<file path="config.mk">
export PLATFORM = asap7
export DESIGN_NAME = fp16_acc_seq
export DESIGN_NICKNAME = d
export VERILOG_FILES = /design/src/rtl/fp16_acc_seq.sv
export SDC_FILE = /design/constraint.sdc
export NUM_CORES = 1
export LEC_CHECK = 0
export ABC_AREA = 1
export BUFFER_PORTS_ARGS = -buffer_cell BUFx2_ASAP7_75t_R
export CAP_MARGIN = 20
export CORE_MARGIN = 3
export CORE_UTILIZATION = 56
export CORNER = TC
export CTS_BUF_LIST = BUFx8_ASAP7_75t_R BUFx16f_ASAP7_75t_R
export CTS_CLUSTER_DIAMETER = 15
export DETAILED_ROUTE_END_ITERATION = 16
export GPL_TIMING_DRIVEN = 0
export PLACE_DENSITY = 0.88
export SYNTH_ARGS = -nofsm -noshare
export SYNTH_HDL_FRONTEND = slang
export SYNTH_SLANG_ARGS = --single-unit
</file>
<file path="constraint.sdc">
# times in ps, capacitances in fF
create_clock -name clk -period 540 [get_ports clk]
set_input_delay 0 -clock clk [delete_from_list [all_inputs] [get_ports clk]]
set_output_delay 0 -clock clk [all_outputs]
set_load 0.5 [all_outputs]
</file>
<file path="src/rtl/fp16_acc_seq.sv">
// Sequential FP16 accumulator around an external combinational fp16_add.
// Optional `FP16_ACC_SUBNORM_FLUSH_EN flushes subnormal inputs to signed zero.
module fp16_acc_seq #(
    parameter int LEN_W = 8
) (
    input  logic             clk,
    input  logic             rst,
    input  logic             start,
    input  logic [LEN_W-1:0] len,
    input  logic             in_valid,
    input  logic [15:0]      in_data,
    output logic             in_ready,
    output logic [15:0]      add_a,
    output logic [15:0]      add_b,
    input  logic [15:0]      add_c,
    output logic             out_valid,
    output logic [15:0]      out_data,
    input  logic             out_ready,
    output logic             busy
);

    typedef enum logic [1:0] {
        IDLE,
        ACC,
        DONE
    } state_t;

    state_t           state;
    logic [15:0]      acc;
    logic [LEN_W-1:0] cnt;
    logic             first;
    logic [15:0]      x;
    logic             beat;

    always_comb begin
        x = in_data;
`ifdef FP16_ACC_SUBNORM_FLUSH_EN
        if (in_data[14:10] == 5'd0 && in_data[9:0] != 10'd0) begin
            x = {in_data[15], 15'd0};
        end
`endif
    end

    assign beat     = (state == ACC) && in_valid && in_ready;
    assign add_a    = acc;
    assign add_b    = x;
    assign out_data = acc;

    // The adder assumes a hidden 1, so zero operands are handled here instead.
    always_ff @(posedge clk or posedge rst) begin
        if (rst) begin
            state     <= IDLE;
            acc       <= 16'h0000;
            cnt       <= '0;
            first     <= 1'b0;
            in_ready  <= 1'b0;
            out_valid <= 1'b0;
            busy      <= 1'b0;
        end else begin
            case (state)
                IDLE: begin
                    if (start) begin
                        cnt   <= len;
                        acc   <= 16'h0000;
                        first <= 1'b1;
                        busy  <= 1'b1;
                        if (len == '0) begin
                            state     <= DONE;
                            out_valid <= 1'b1;
                        end else begin
                            state    <= ACC;
                            in_ready <= 1'b1;
                        end
                    end
                end
                ACC: begin
                    if (beat) begin
                        if (first || acc[14:0] == 15'd0) begin
                            acc <= x;
                        end else if (x[14:0] != 15'd0) begin
                            acc <= add_c;
                        end
                        first <= 1'b0;
                        cnt   <= cnt - LEN_W'(1);
                        if (cnt == LEN_W'(1)) begin
                            state     <= DONE;
                            in_ready  <= 1'b0;
                            out_valid <= 1'b1;
                        end
                    end
                end
                DONE: begin
                    if (out_ready) begin
                        state     <= IDLE;
                        out_valid <= 1'b0;
                        busy      <= 1'b0;
                    end
                end
                default: begin
                    state     <= IDLE;
                    in_ready  <= 1'b0;
                    out_valid <= 1'b0;
                    busy      <= 1'b0;
                end
            endcase
        end
    end

endmodule
</file>
<file path="asap7_excerpts/config.mk">
# Excerpt of asap7/config.mk
# A value set with ?= is a default, which the design's own settings replace.
export DONT_USE_CELLS          = *x1p*_ASAP7* *xp*_ASAP7*
export DONT_USE_CELLS          += SDF* ICG*
export IO_PLACER_H             ?= M4
export IO_PLACER_V             ?= M5
export PLACE_DENSITY ?= 0.60
export MIN_ROUTING_LAYER       ?= M2
export MIN_CLK_ROUTING_LAYER   ?= M4
export MAX_ROUTING_LAYER       ?= M7
</file>
<file path="asap7_excerpts/tech.lef">
# Excerpt of asap7/lef/asap7_tech_1x_201209.lef
LAYER M1
  TYPE ROUTING ;
  DIRECTION VERTICAL ;
  PITCH 0.036 ;
  WIDTH 0.018 ;
END M1
LAYER M2
  TYPE ROUTING ;
  DIRECTION HORIZONTAL ;
  WIDTH 0.018 ;
  PITCH 0.045 0.036 ;
END M2
LAYER M3
  TYPE ROUTING ;
  DIRECTION VERTICAL ;
  PITCH 0.036 ;
  WIDTH 0.018 ;
END M3
LAYER M4
  TYPE ROUTING ;
  DIRECTION HORIZONTAL ;
  PITCH 0.048 ;
  WIDTH 0.024 ;
END M4
LAYER M5
  TYPE ROUTING ;
  DIRECTION VERTICAL ;
  PITCH 0.048 ;
  WIDTH 0.024 ;
END M5
LAYER M6
  TYPE ROUTING ;
  DIRECTION HORIZONTAL ;
  PITCH 0.064 ;
  WIDTH 0.032 ;
END M6
LAYER M7
  TYPE ROUTING ;
  DIRECTION VERTICAL ;
  PITCH 0.064 ;
  WIDTH 0.032 ;
  TYPE ROUTING ;
  DIRECTION VERTICAL ;
END M7
# Excerpt of asap7/lef/asap7sc7p5t_28_R_1x_220121a.lef
SITE asap7sc7p5t
  CLASS CORE ;
  SIZE 0.054 BY 0.270 ;
END asap7sc7p5t
</file>
<file path="asap7_excerpts/setRC.tcl">
# Excerpt of asap7/setRC.tcl
# Resistance in kohm and capacitance in fF, per um of wire. Final timing uses extracted values instead.
set_layer_rc -layer M2 -resistance 4.62311E-02 -capacitance 1.84542E-01
set_layer_rc -layer M3 -resistance 3.63251E-02 -capacitance 1.53955E-01
set_layer_rc -layer M4 -resistance 2.03083E-02 -capacitance 1.89434E-01
set_layer_rc -layer M5 -resistance 1.93005E-02 -capacitance 1.71593E-01
set_layer_rc -layer M6 -resistance 1.18619E-02 -capacitance 1.76146E-01
set_layer_rc -layer M7 -resistance 1.25311E-02 -capacitance 1.47030E-01
set_wire_rc -signal -resistance 3.23151E-02 -capacitance 1.73323E-01
set_wire_rc -clock -resistance 5.13971E-02 -capacitance 1.44549E-01
</file>
<file path="asap7_excerpts/cells.lib">
/* An excerpt, not the whole library; the values are those that the flow read. Cells: for some kinds
   of gate, the type with the most total area after synthesis of run 1. It also covers part of the
   worst setup path after layout of run 1. Delay tables are given for some arcs of that path. Units
   and nominal conditions, the same in each file, are given once. Other cells, attributes and tables
   are omitted. */
/* asap7/lib/NLDM/asap7sc7p5t_INVBUF_RVT_TT_nldm_220122.lib.gz */
library (asap7sc7p5t_INVBUF_RVT_TT_nldm_211120) {
  delay_model : table_lookup;
  capacitive_load_unit (1,ff);
  leakage_power_unit : "1pW";
  time_unit : "1ps";
  voltage_unit : "1V";
  input_threshold_pct_fall : 50;
  input_threshold_pct_rise : 50;
  nom_temperature : 25;
  nom_voltage : 0.7;
  output_threshold_pct_fall : 50;
  output_threshold_pct_rise : 50;
  slew_lower_threshold_pct_fall : 10;
  slew_lower_threshold_pct_rise : 10;
  slew_upper_threshold_pct_fall : 90;
  slew_upper_threshold_pct_rise : 90;
  operating_conditions (PVT_0P7V_25C) {
    process : 1;
    temperature : 25;
    voltage : 0.7;
  }
  lu_table_template (delay_template_7x7_x1) {
    variable_1 : input_net_transition;
    variable_2 : total_output_net_capacitance;
  }
  cell (BUFx2_ASAP7_75t_R) {
    area : 0.0729;
    pin (Y) {
      direction : output;
      function : "A";
      max_capacitance : 92.16;
      timing () {
        related_pin : "A";
        timing_sense : positive_unate;
        timing_type : combinational;
        cell_fall (delay_template_7x7_x1) {
          index_1 ("5, 10, 20, 40, 80, 160, 320");
          index_2 ("1.44, 2.88, 5.76, 11.52, 23.04, 46.08, 92.16");
          values ( \
            "18.469, 21.5177, 26.7805, 36.4587, 55.2937, 92.8053, 167.651", \
            "20.1543, 23.2247, 28.4881, 38.1668, 57.0363, 94.5265, 169.396", \
            "23.8343, 26.8191, 32.0155, 41.7962, 60.6564, 98.2173, 173.081", \
            "30.2713, 33.4216, 38.7057, 48.4234, 67.1997, 104.667, 179.54", \
            "39.1506, 42.5447, 48.1008, 57.9234, 76.8625, 114.324, 189.127", \
            "51.4428, 55.2048, 61.1634, 71.2342, 90.1515, 127.804, 202.553", \
            "67.8243, 72.1925, 78.8022, 89.4095, 108.375, 145.638, 220.33" \
          );
        }
      }
    }
    pin (A) {
      direction : input;
      capacitance : 0.534279;
    }
  }
}
/* asap7/lib/NLDM/asap7sc7p5t_OA_RVT_TT_nldm_211120.lib.gz */
library (asap7sc7p5t_OA_RVT_TT_nldm_211120) {
  cell (OAI21x1_ASAP7_75t_R) {
    area : 0.11664;
    leakage_power () {
      value : 140.085;
    }
    pin (Y) {
      direction : output;
      function : "(!A1 * !A2) + (!B)";
      max_capacitance : 46.08;
    }
    pin (A1) {
      direction : input;
      capacitance : 1.1124;
    }
    pin (A2) {
      direction : input;
      capacitance : 0.952497;
    }
    pin (B) {
      direction : input;
      capacitance : 1.25069;
    }
  }
}
/* asap7/lib/NLDM/asap7sc7p5t_SEQ_RVT_TT_nldm_220123.lib */
library (asap7sc7p5t_SEQ_RVT_TT_nldm_220123) {
  lu_table_template (delay_template_7x7) {
    variable_1 : input_net_transition;
    variable_2 : total_output_net_capacitance;
  }
  cell (DFFASRHQNx1_ASAP7_75t_R) {
    area : 0.37908;
    leakage_power () {
      value : 288.555;
    }
    pin (QN) {
      direction : output;
      function : "IQN";
      max_capacitance : 46.08;
      timing () {
        related_pin : "CLK";
        timing_sense : non_unate;
        timing_type : rising_edge;
        cell_fall (delay_template_7x7) {
          index_1 ("5, 10, 20, 40, 80, 160, 320");
          index_2 ("0.72, 1.44, 2.88, 5.76, 11.52, 23.04, 46.08");
          values ( \
            "52.3163, 58.133, 67.2161, 80.6453, 102.26, 141.037, 216.121", \
            "54.0278, 59.8579, 68.9454, 82.3745, 103.994, 142.767, 217.848", \
            "57.3852, 63.2169, 72.3062, 85.7377, 107.359, 146.133, 221.215", \
            "63.0432, 68.8819, 77.9739, 91.4094, 113.046, 151.79, 226.828", \
            "71.2421, 77.1001, 86.1947, 99.6339, 121.274, 160.028, 235.072", \
            "82.509, 88.3227, 97.4044, 110.844, 132.466, 171.227, 246.26", \
            "97.6352, 103.419, 112.47, 125.896, 147.549, 186.348, 261.403" \
          );
        }
      }
    }
    pin (CLK) {
      direction : input;
      capacitance : 0.462899;
    }
    pin (D) {
      direction : input;
      capacitance : 0.561679;
    }
    pin (RESETN) {
      direction : input;
      capacitance : 0.73979;
    }
    pin (SETN) {
      direction : input;
      capacitance : 1.07945;
    }
    ff (IQN,IQNN) {
      clear : "!SETN";
      clocked_on : "CLK";
      next_state : "!D";
      preset : "!RESETN";
    }
  }
}
/* asap7/lib/NLDM/asap7sc7p5t_SIMPLE_RVT_TT_nldm_211120.lib.gz */
library (asap7sc7p5t_SIMPLE_RVT_TT_nldm_211120) {
  lu_table_template (delay_template_7x7_x1) {
    variable_1 : input_net_transition;
    variable_2 : total_output_net_capacitance;
  }
  cell (NAND2x1_ASAP7_75t_R) {
    area : 0.08748;
    pin (Y) {
      direction : output;
      function : "(!A) + (!B)";
      max_capacitance : 46.08;
      timing () {
        related_pin : "A";
        timing_sense : negative_unate;
        timing_type : combinational;
        cell_rise (delay_template_7x7_x1) {
          index_1 ("5, 10, 20, 40, 80, 160, 320");
          index_2 ("0.72, 1.44, 2.88, 5.76, 11.52, 23.04, 46.08");
          values ( \
            "10.3771, 13.3413, 19.1228, 30.5845, 53.379, 98.8811, 189.833", \
            "12.0925, 15.154, 20.9162, 32.3863, 55.2153, 100.62, 191.583", \
            "15.7507, 18.7545, 24.5881, 36.0576, 58.8838, 104.254, 195.214", \
            "21.3315, 25.3203, 32.1452, 43.7216, 66.2966, 111.945, 202.613", \
            "29.1912, 34.8475, 43.9521, 58.3469, 81.6269, 126.7, 217.199", \
            "40.4332, 48.1528, 60.5689, 80.4883, 110.823, 157.212, 247.532", \
            "57.4361, 67.6185, 84.5849, 111.54, 153.242, 214.379, 309.309" \
          );
        }
      }
    }
    pin (A) {
      direction : input;
      capacitance : 0.990183;
    }
    pin (B) {
      direction : input;
      capacitance : 0.990331;
    }
  }
  cell (NOR2x1_ASAP7_75t_R) {
    area : 0.08748;
    leakage_power () {
      value : 82.0628;
    }
    pin (Y) {
      direction : output;
      function : "(!A * !B)";
      max_capacitance : 46.08;
    }
    pin (A) {
      direction : input;
      capacitance : 1.00136;
    }
    pin (B) {
      direction : input;
      capacitance : 1.01718;
    }
  }
}
</file>
### Cells and area after synthesis of run 1, for the excerpt's cell types

Instances and area:

| cell | count | total area (um^2) |
|---|---|---|
| DFFASRHQNx1 | 30 | 11.372 |
| OAI21x1 | 42 | 4.899 |
| NOR2x1 | 37 | 3.237 |
| BUFx2 | 39 | 2.843 |
| NAND2x1 | 31 | 2.712 |
| types not in the excerpt (22) | 145 | 11.620 |
| all cells | 324 | 36.683 |

### Slew, load and delay along the final worst setup path of run 1

Loads are pin plus wire capacitance. Wire resistance can move a delay away from a plain table lookup.

| start of the path | value |
|---|---|
| kind | reg-to-reg |
| launch clock arrival | 46.1 ps |

Arc by arc:

| cell | timing arc | transitions | input wire delay (ps) | input transition (ps) | load capacitance (fF) | cell delay (ps) | arrival at the output (ps) |
|---|---|---|---|---|---|---|---|
| DFFASRHQNx1 | CLK->QN | rise->fall | 0.0 | 13.5 | 2.97 | 70.4 | 116.5 |
| NAND2x1 | A->Y | fall->rise | 0.2 | 39.1 | 1.05 | 22.9 | 139.6 |
| NOR2x1 | B->Y | rise->fall | 0.1 | 22.8 | 0.98 | 13.4 | 153.0 |
| NAND2x1 | A->Y | fall->rise | 0.0 | 15.7 | 1.36 | 16.8 | 169.9 |
| OAI21x1 | A1->Y | rise->fall | 0.1 | 19.5 | 9.57 | 35.7 | 205.7 |
| BUFx2 | A->Y | fall->fall | 1.5 | 73.0 | 12.07 | 56.2 | 263.3 |
| NOR2x1 | B->Y | fall->rise | 1.9 | 49.2 | 1.52 | 22.2 | 287.4 |
| OAI21x1 | A1->Y | rise->fall | 0.2 | 27.3 | 1.01 | 12.5 | 300.0 |
| BUFx2 | A->Y | fall->fall | 0.1 | 23.5 | 1.11 | 24.2 | 324.4 |
| OAI21x1 | A2->Y | fall->rise | 0.1 | 8.7 | 0.62 | 11.0 | 335.4 |

| at the end point | value |
|---|---|
| data arrival time | 335.5 ps |
| data required time | 568.7 ps |
| path slack | 233.2 ps |

==> impl_metrics.env, run 1 <==
export IMPL_yosys_area_top_type="DFFASRHQNx1"
export IMPL_postCtsSetupRepairBufs=0
export IMPL_setup_slack_ps=233
export IMPL_min_period_over_period_pct=56.8
export IMPL_worst_pin_slew_ps=268
export IMPL_critical_path_top_delay_family="buffers and inverters"
export IMPL_synth_cells=324
export IMPL_clock_path_buffers=2
export IMPL_die_y_um=14.1
export IMPL_reg2reg_to="add_a[12]"
export IMPL_vias_per_cell=5.83
export IMPL_p_leak_nw=38.0
export IMPL_drive_gt1_share_pct=42.8
export IMPL_worstHoldEndpoint="add_a[14]"
export IMPL_crit_path_frequent_cell="OAI21x1"
export IMPL_fin_area_um2=51.0
export IMPL_hp_class="in2reg"
export IMPL_io_pins=96
export IMPL_die_area_um2=199
export IMPL_drv_cap=0
export IMPL_r2r_start="add_a[14]"
export IMPL_wl_per_cell_um=1.88
export IMPL_final_util_pct=81.0
export IMPL_clk_pin_slew_worst_paths_ps=13
export IMPL_ir_worst_vdd_v=0.00363
export IMPL_hold_violations=0
export IMPL_crit_path_end_kind="flop"
export IMPL_ant_nets=0
export IMPL_ff2ff_setup_slack_ps=233
export IMPL_crit_path_start_kind="flop"
export IMPL_crit_arrival_ps=335
export IMPL_cts_tree="done"
export IMPL_ys_warn_count=1
export IMPL_synth_area_leaders="DFFASRHQNx1 31%, OAI21x1 13%, NOR2x1 8.8%, BUFx2 7.8%, INVx1 7.8%"
export IMPL_rsz0062_at_grt="no"
export IMPL_max_freq_mhz=3260
export IMPL_final_max_slew_viol_count=0
export IMPL_hold_buffers=42
export IMPL_grt_pass1_wl_mm=1.64
export IMPL_port_buffers=95
export IMPL_path_cells="NAND2x1 -> NOR2x1 -> NAND2x1 -> OAI21x1 -> BUFx2 -> NOR2x1 -> OAI21x1 -> BUFx2 -> OAI21x1"
export IMPL_antenna_cells_inserted=0
export IMPL_holdCritStartpoint="add_c[14]"
export IMPL_finalPower_mw=0.621
export IMPL_vias=3243
export IMPL_setup_viol_count_final=0
export IMPL_power_per_cell_area_nw_per_um2=12200
export IMPL_track_usage_pct=6.45
export IMPL_cts_resized=0
export IMPL_critPathSlowestCell="DFFASRHQNx1"
export IMPL_fp_dieW_um=14.1
export IMPL_routabilityCongestion=0.543
export IMPL_ff2ff_path_depth=9
export IMPL_drc=0
export IMPL_critical_path_class="reg2reg"
export IMPL_worst_hold_path_num_cells=5
export IMPL_row_count=29
export IMPL_placed_cell_area_um2=46.6
export IMPL_htree_levels=2
export IMPL_grt_max_degree=31
export IMPL_nets=542
export IMPL_outcome="finished clean"
export IMPL_cp_num_buf_inv=2
export IMPL_firstDrtPassIters=2
export IMPL_hpwl_um=835
export IMPL_syn_to_final_growth_pct=39.1
export IMPL_start_util_pct=58.2
export IMPL_core_area_um2=63.0
export IMPL_final_setup_tns_ps=0
export IMPL_fin_crit_ps=307
export IMPL_slowest_delay_ps=70
export IMPL_cts_root_buf="BUFx8"
export IMPL_clkLatencyLatePin_ps=47
export IMPL_drtIter0Drc=40
export IMPL_synth_area_um2=36.7
export IMPL_post_synth_cell_area_avg_um2=0.113
export IMPL_clock_sinks=30
export IMPL_cp_data_required_time_ps=569
export IMPL_synth_distinct_cells=27
export IMPL_place_worst_setup_slack_ps=238
export IMPL_synth_top_cell_area_share_pct=31.0
export IMPL_overflow=0
export IMPL_grt_pass1_vias=3197
export IMPL_wirelength_mm=1.05
export IMPL_finalClockSkew_ps=2.15
export IMPL_ys_ff_latch=30
export IMPL_worst_path_max_fanout=10
export IMPL_cts_buffers=5
export IMPL_yosysSeqAreaShare_pct=31.0
export IMPL_relSlewSlack_pct=16.2
-- sequential cells by signal (all words and copies together), names as in the netlist --
| register | flops |
|---|---|
| add_a | 16 |
| busy | 1 |
| cnt | 8 |
| first | 1 |
| in_ready | 1 |
| out_valid | 1 |
| state | 2 |
-- tightest hold or removal path: cells and delay by family --
family,cells,cell delay (ps)
buffers and inverters,2,25
AND/OR/NAND/NOR,1,13
AO/OA/AOI/OAI,2,24
-- synth_stat cells --
| master | n |
|---|---|
| INVx4 | 2 |
| NAND2x2 | 4 |
| NOR2x1 | 37 |
| OR3x1 | 2 |
| BUFx6f | 2 |
| BUFx12f | 1 |
| OAI22x1 | 2 |
| OA211x2 | 1 |
| AOI22x1 | 1 |
| NAND2x1 | 31 |
| OAI21x1 | 42 |
| AND2x2 | 9 |
| TIEHIx1 | 1 |
| BUFx2 | 39 |
| OR2x2 | 1 |
| DFFASRHQNx1 | 30 |
| INVx1 | 65 |
| AO21x1 | 13 |
| AND4x1 | 2 |
| AOI211x1 | 2 |
| INVx2 | 2 |
| NOR2x2 | 2 |
| NAND3x1 | 2 |
| AOI21x1 | 22 |
| BUFx3 | 2 |
| OA21x2 | 3 |
| AND3x1 | 4 |
-- routing by layer --
layer  track usage, %  wire length, um  vias up
M4               2.91              129       76
M5               3.73              116        0
M6                  0                0        0
M1                  -                -     1277
M3               13.3              494      216
M2               11.5              304     1674
M7                  0                0        -
-- report_power, final --
group	internal, mW	switching, mW	total, mW
registers	0.107	0.0246	0.131
logic	0.176	0.239	0.415
clock network	0.0499	0.0240	0.0738
-- cells in the final DEF (no fill, tap or decap), types with 8 or more instances in the layout --
| master | synthesis | final |
|---|---|---|
| TIEHIx1 | 1 | 30 |
| BUFx2 | 39 | 176 |
| NOR2x1 | 37 | 37 |
| OAI21x1 | 42 | 42 |
| AOI21x1 | 22 | 22 |
| AO21x1 | 13 | 13 |
| NAND2x1 | 31 | 31 |
| DFFASRHQNx1 | 30 | 30 |
| BUFx8 | 0 | 8 |
| AND2x2 | 9 | 9 |
| INVx1 | 65 | 65 |
-- final cells by class --
cell class	count	area [um^2]
multi-input combinational	180	18.6
fill	289	12.0
sequential	30	11.4
timing repair buffer	137	9.99
buffer	44	3.57
inverter	69	3.13
tap	58	1.69
clock buffer	8	1.40
tie	30	1.31
-- kinds of logic (layout without fill, tap and decap cells) --
group,Yosys count,count (layout),synth area share (%)
AO/OA/AOI/OAI,86,86,26.7
AND/OR/NAND/NOR,94,94,23.8
buffers and inverters,113,258,18.3
other,1,30,0.119
flip-flops,30,30,31.0
-- per-stage QoR --
| step | cells | hold slack, ps |
|---|---|---|
| after floorplan | 353 | 5.74 |
| after global placement | 506 | 26.9 |
| after detailed placement | 506 | 27.4 |
| after CTS | 556 | 0.320 |
| after global routing | 556 | 4.88 |
| final | 556 | 1.73 |
-- worst max-delay path by stage --
| stage | startpoint | end | cells past startpoint |
|---|---|---|---|
| final | add_a[14] | add_a[12] | 9 |
| after global routing | add_a[14] | add_a[12] | 9 |
| after CTS | add_a[14] | add_a[9] | 9 |
| after detailed placement | add_a[14] | add_a[9] | 8 |
| after global placement | add_a[14] | add_a[8] | 8 |
| after floorplan | add_a[14] | add_a[6] | 8 |
Power figures use the tool's default switching activity.
==> run 2, diff against run 1 <==
CORE_UTILIZATION = 52   (was 56)
PLACE_DENSITY = 0.83   (was 0.88)
clock period = 288 ps   (was 540 ps; I/O delays follow)
==> impl_metrics.env, run 2 (same netlist as run 1, synthesis figures left out) <==
export IMPL_outcome="finished, violations left"
export IMPL_ir_worst_vdd_v=0.00614
export IMPL_final_max_slew_viol_count=0
export IMPL_p_leak_nw=38.4
export IMPL_nFillCells=350
export IMPL_core_area_um2=67.8
export IMPL_worst_hold_path_num_cells=5
export IMPL_cp_num_buf_inv=4
export IMPL_clk_pin_slew_worst_paths_ps=13
export IMPL_finalPower_mw=1.14
export IMPL_critical_path_top_delay_family="buffers and inverters"
export IMPL_port_buffers=95
export IMPL_fin_crit_ps=278
export IMPL_clkPwrFrac_pct=9.0
export IMPL_min_period_over_period_pct=96.5
export IMPL_pwr_share_seq_pct=21.5
export IMPL_clock_path_buffers=2
export IMPL_switching_share_pct=47.0
export IMPL_setup_slack_ps=10.0
export IMPL_crit_arrival_ps=306
export IMPL_m4_length_um=126
export IMPL_relSlewSlack_pct=19.4
export IMPL_overflow=0
export IMPL_clkLatencyLatePin_ps=47
export IMPL_vias_per_cell=5.79
export IMPL_start_util_pct=54.1
export IMPL_critical_path_class="reg2reg"
export IMPL_syn_to_final_growth_pct=40.7
export IMPL_largest_reg_flops=16
export IMPL_antenna_cells_inserted=0
export IMPL_drive_gt1_share_pct=43.7
export IMPL_slowest_delay_ps=58
export IMPL_worstSetupPathDepth=10
export IMPL_final_util_pct=76.1
export IMPL_grt_max_degree=31
export IMPL_hp_class="in2reg"
export IMPL_nets=551
export IMPL_track_usage_pct=6.01
export IMPL_worst_pin_slew_ps=258
export IMPL_row_count=30
export IMPL_crit_path_start_kind="flop"
export IMPL_htree_levels=2
export IMPL_violations="negative hold slack"
export IMPL_die_area_um2=207
export IMPL_cts_root_buf="BUFx8"
export IMPL_final_cell_mix="177 x BUFx2, 66 x INVx1, 42 x OAI21x1"
export IMPL_finalClockSkew_ps=2.52
export IMPL_path_cells="BUFx6f -> INVx4 -> NOR2x2 -> INVx4 -> NOR2x2 -> NAND3x1 -> OAI21x1 -> BUFx6f -> NAND2x2 -> OAI21x1"
export IMPL_grt_pass1_wl_mm=1.61
export IMPL_die_y_um=14.4
export IMPL_cp_data_required_time_ps=316
export IMPL_hold_ws_ps=-0.00716
export IMPL_wl_per_cell_um=1.84
export IMPL_intPower_mw=0.604
export IMPL_power_per_cell_area_nw_per_um2=22100
export IMPL_cts_tree="done"
export IMPL_wirelength_mm=1.04
export IMPL_vias=3277
export IMPL_crit_path_end_kind="flop"
export IMPL_drv_cap=0
export IMPL_critPathSlowestCell="DFFASRHQNx1"
export IMPL_io_pins=96
export IMPL_drt_m2_wl_um=317
export IMPL_placed_cell_area_um2=46.6
export IMPL_firstDrtPassIters=2
export IMPL_final_common_cell="BUFx2"
export IMPL_ant_nets=0
export IMPL_ff2ff_path_depth=10
export IMPL_drc=0
export IMPL_clock_sinks=30
export IMPL_rsz0062_at_grt="no"
export IMPL_placed_cells=508
export IMPL_grt_pass1_vias=3192
export IMPL_hold_violations=1
export IMPL_routabilityCongestion=0.553
export IMPL_hpwl_um=828
export IMPL_setup_viol_count_final=0
export IMPL_fp_dieW_um=14.4
export IMPL_p_sw_mw=0.535
export IMPL_drtIter0Drc=50
export IMPL_max_freq_mhz=3600
export IMPL_fin_area_um2=51.6
export IMPL_wl_m3_um=491
export IMPL_place_worst_setup_slack_ps=-18.7
export IMPL_final_setup_tns_ps=0
export IMPL_cts_buffers=5
export IMPL_pwr_share_comb_pct=69.5
export IMPL_worst_path_max_fanout=8
export IMPL_final_cells=566
-- run 2: cell types whose count changed in the layout (fill, tap and decap cells not counted) --
| cell | delta |
|---|---|
| BUFx2 | +1 |
| INVx2 | +1 |
| NAND2x2 | +1 |
| NAND2x1 | -1 |
| BUFx8 | -3 |
| INVx1 | +1 |
| BUFx3 | +6 |
| BUFx6f | +2 |
-- run 2: path summary, 6_finish.rpt --
check                          from       end  slack (ps)
min in group asynchronous       rst  add_a[3]          19
setup reg to reg           state[1]  add_a[8]          10
hold reg to reg              cnt[3]    cnt[3]          56
hold / removal                start  in_ready      -0.007
max in group asynchronous       rst    cnt[7]         227
setup / recovery           state[1]  add_a[8]          10
-- run 2: area by class of cell --
class,instances,area (um^2),area share (%)
multi-input cells,180,18.6,36.1
repair buffers,146,10.8,21.0
inverters,69,3.15,6.10
clock buffers,5,0.875,1.69
plain buffers,44,3.63,7.03
flip-flops and latches,30,11.4,22.0
well taps,60,1.75,3.39
clock inverters,2,0.0875,0.169
tie cells,30,1.31,2.54
-- run 2: tightest hold or removal path, delay by kind of cell --
family,cells,cell delay [ps]
buffers and inverters,1,17
AO/OA/AOI/OAI,3,31
AND/OR/NAND/NOR,1,12
-- run 2: what timing repair did --
action | CTS | global route
hold endpoints to repair | 24 | 0
gates cloned | 0 | 1
setup buffers | 3 | 4
hold buffers | 43 | 0
resized for setup | 0 | 7
setup endpoints to repair | 14 | 14
pin swaps | 2 | 1
-- run 2: power groups by stage --
stage               clock network (mW)  registers [mW]  logic [mW]
global placement                     0           0.246       0.730
floorplan                            0           0.243       0.588
detailed placement                   0           0.248       0.739
finish                           0.102           0.245       0.791
global route                     0.107           0.249       0.835
CTS                              0.103           0.246       0.772
-- run 2: routing by layer --
metal	up-vias	GRT usage, %
M1	1294	-
M7	-	0
M5	2	3.89
M2	1667	11.3
M4	69	2.53
M3	245	11.7
M6	0	0
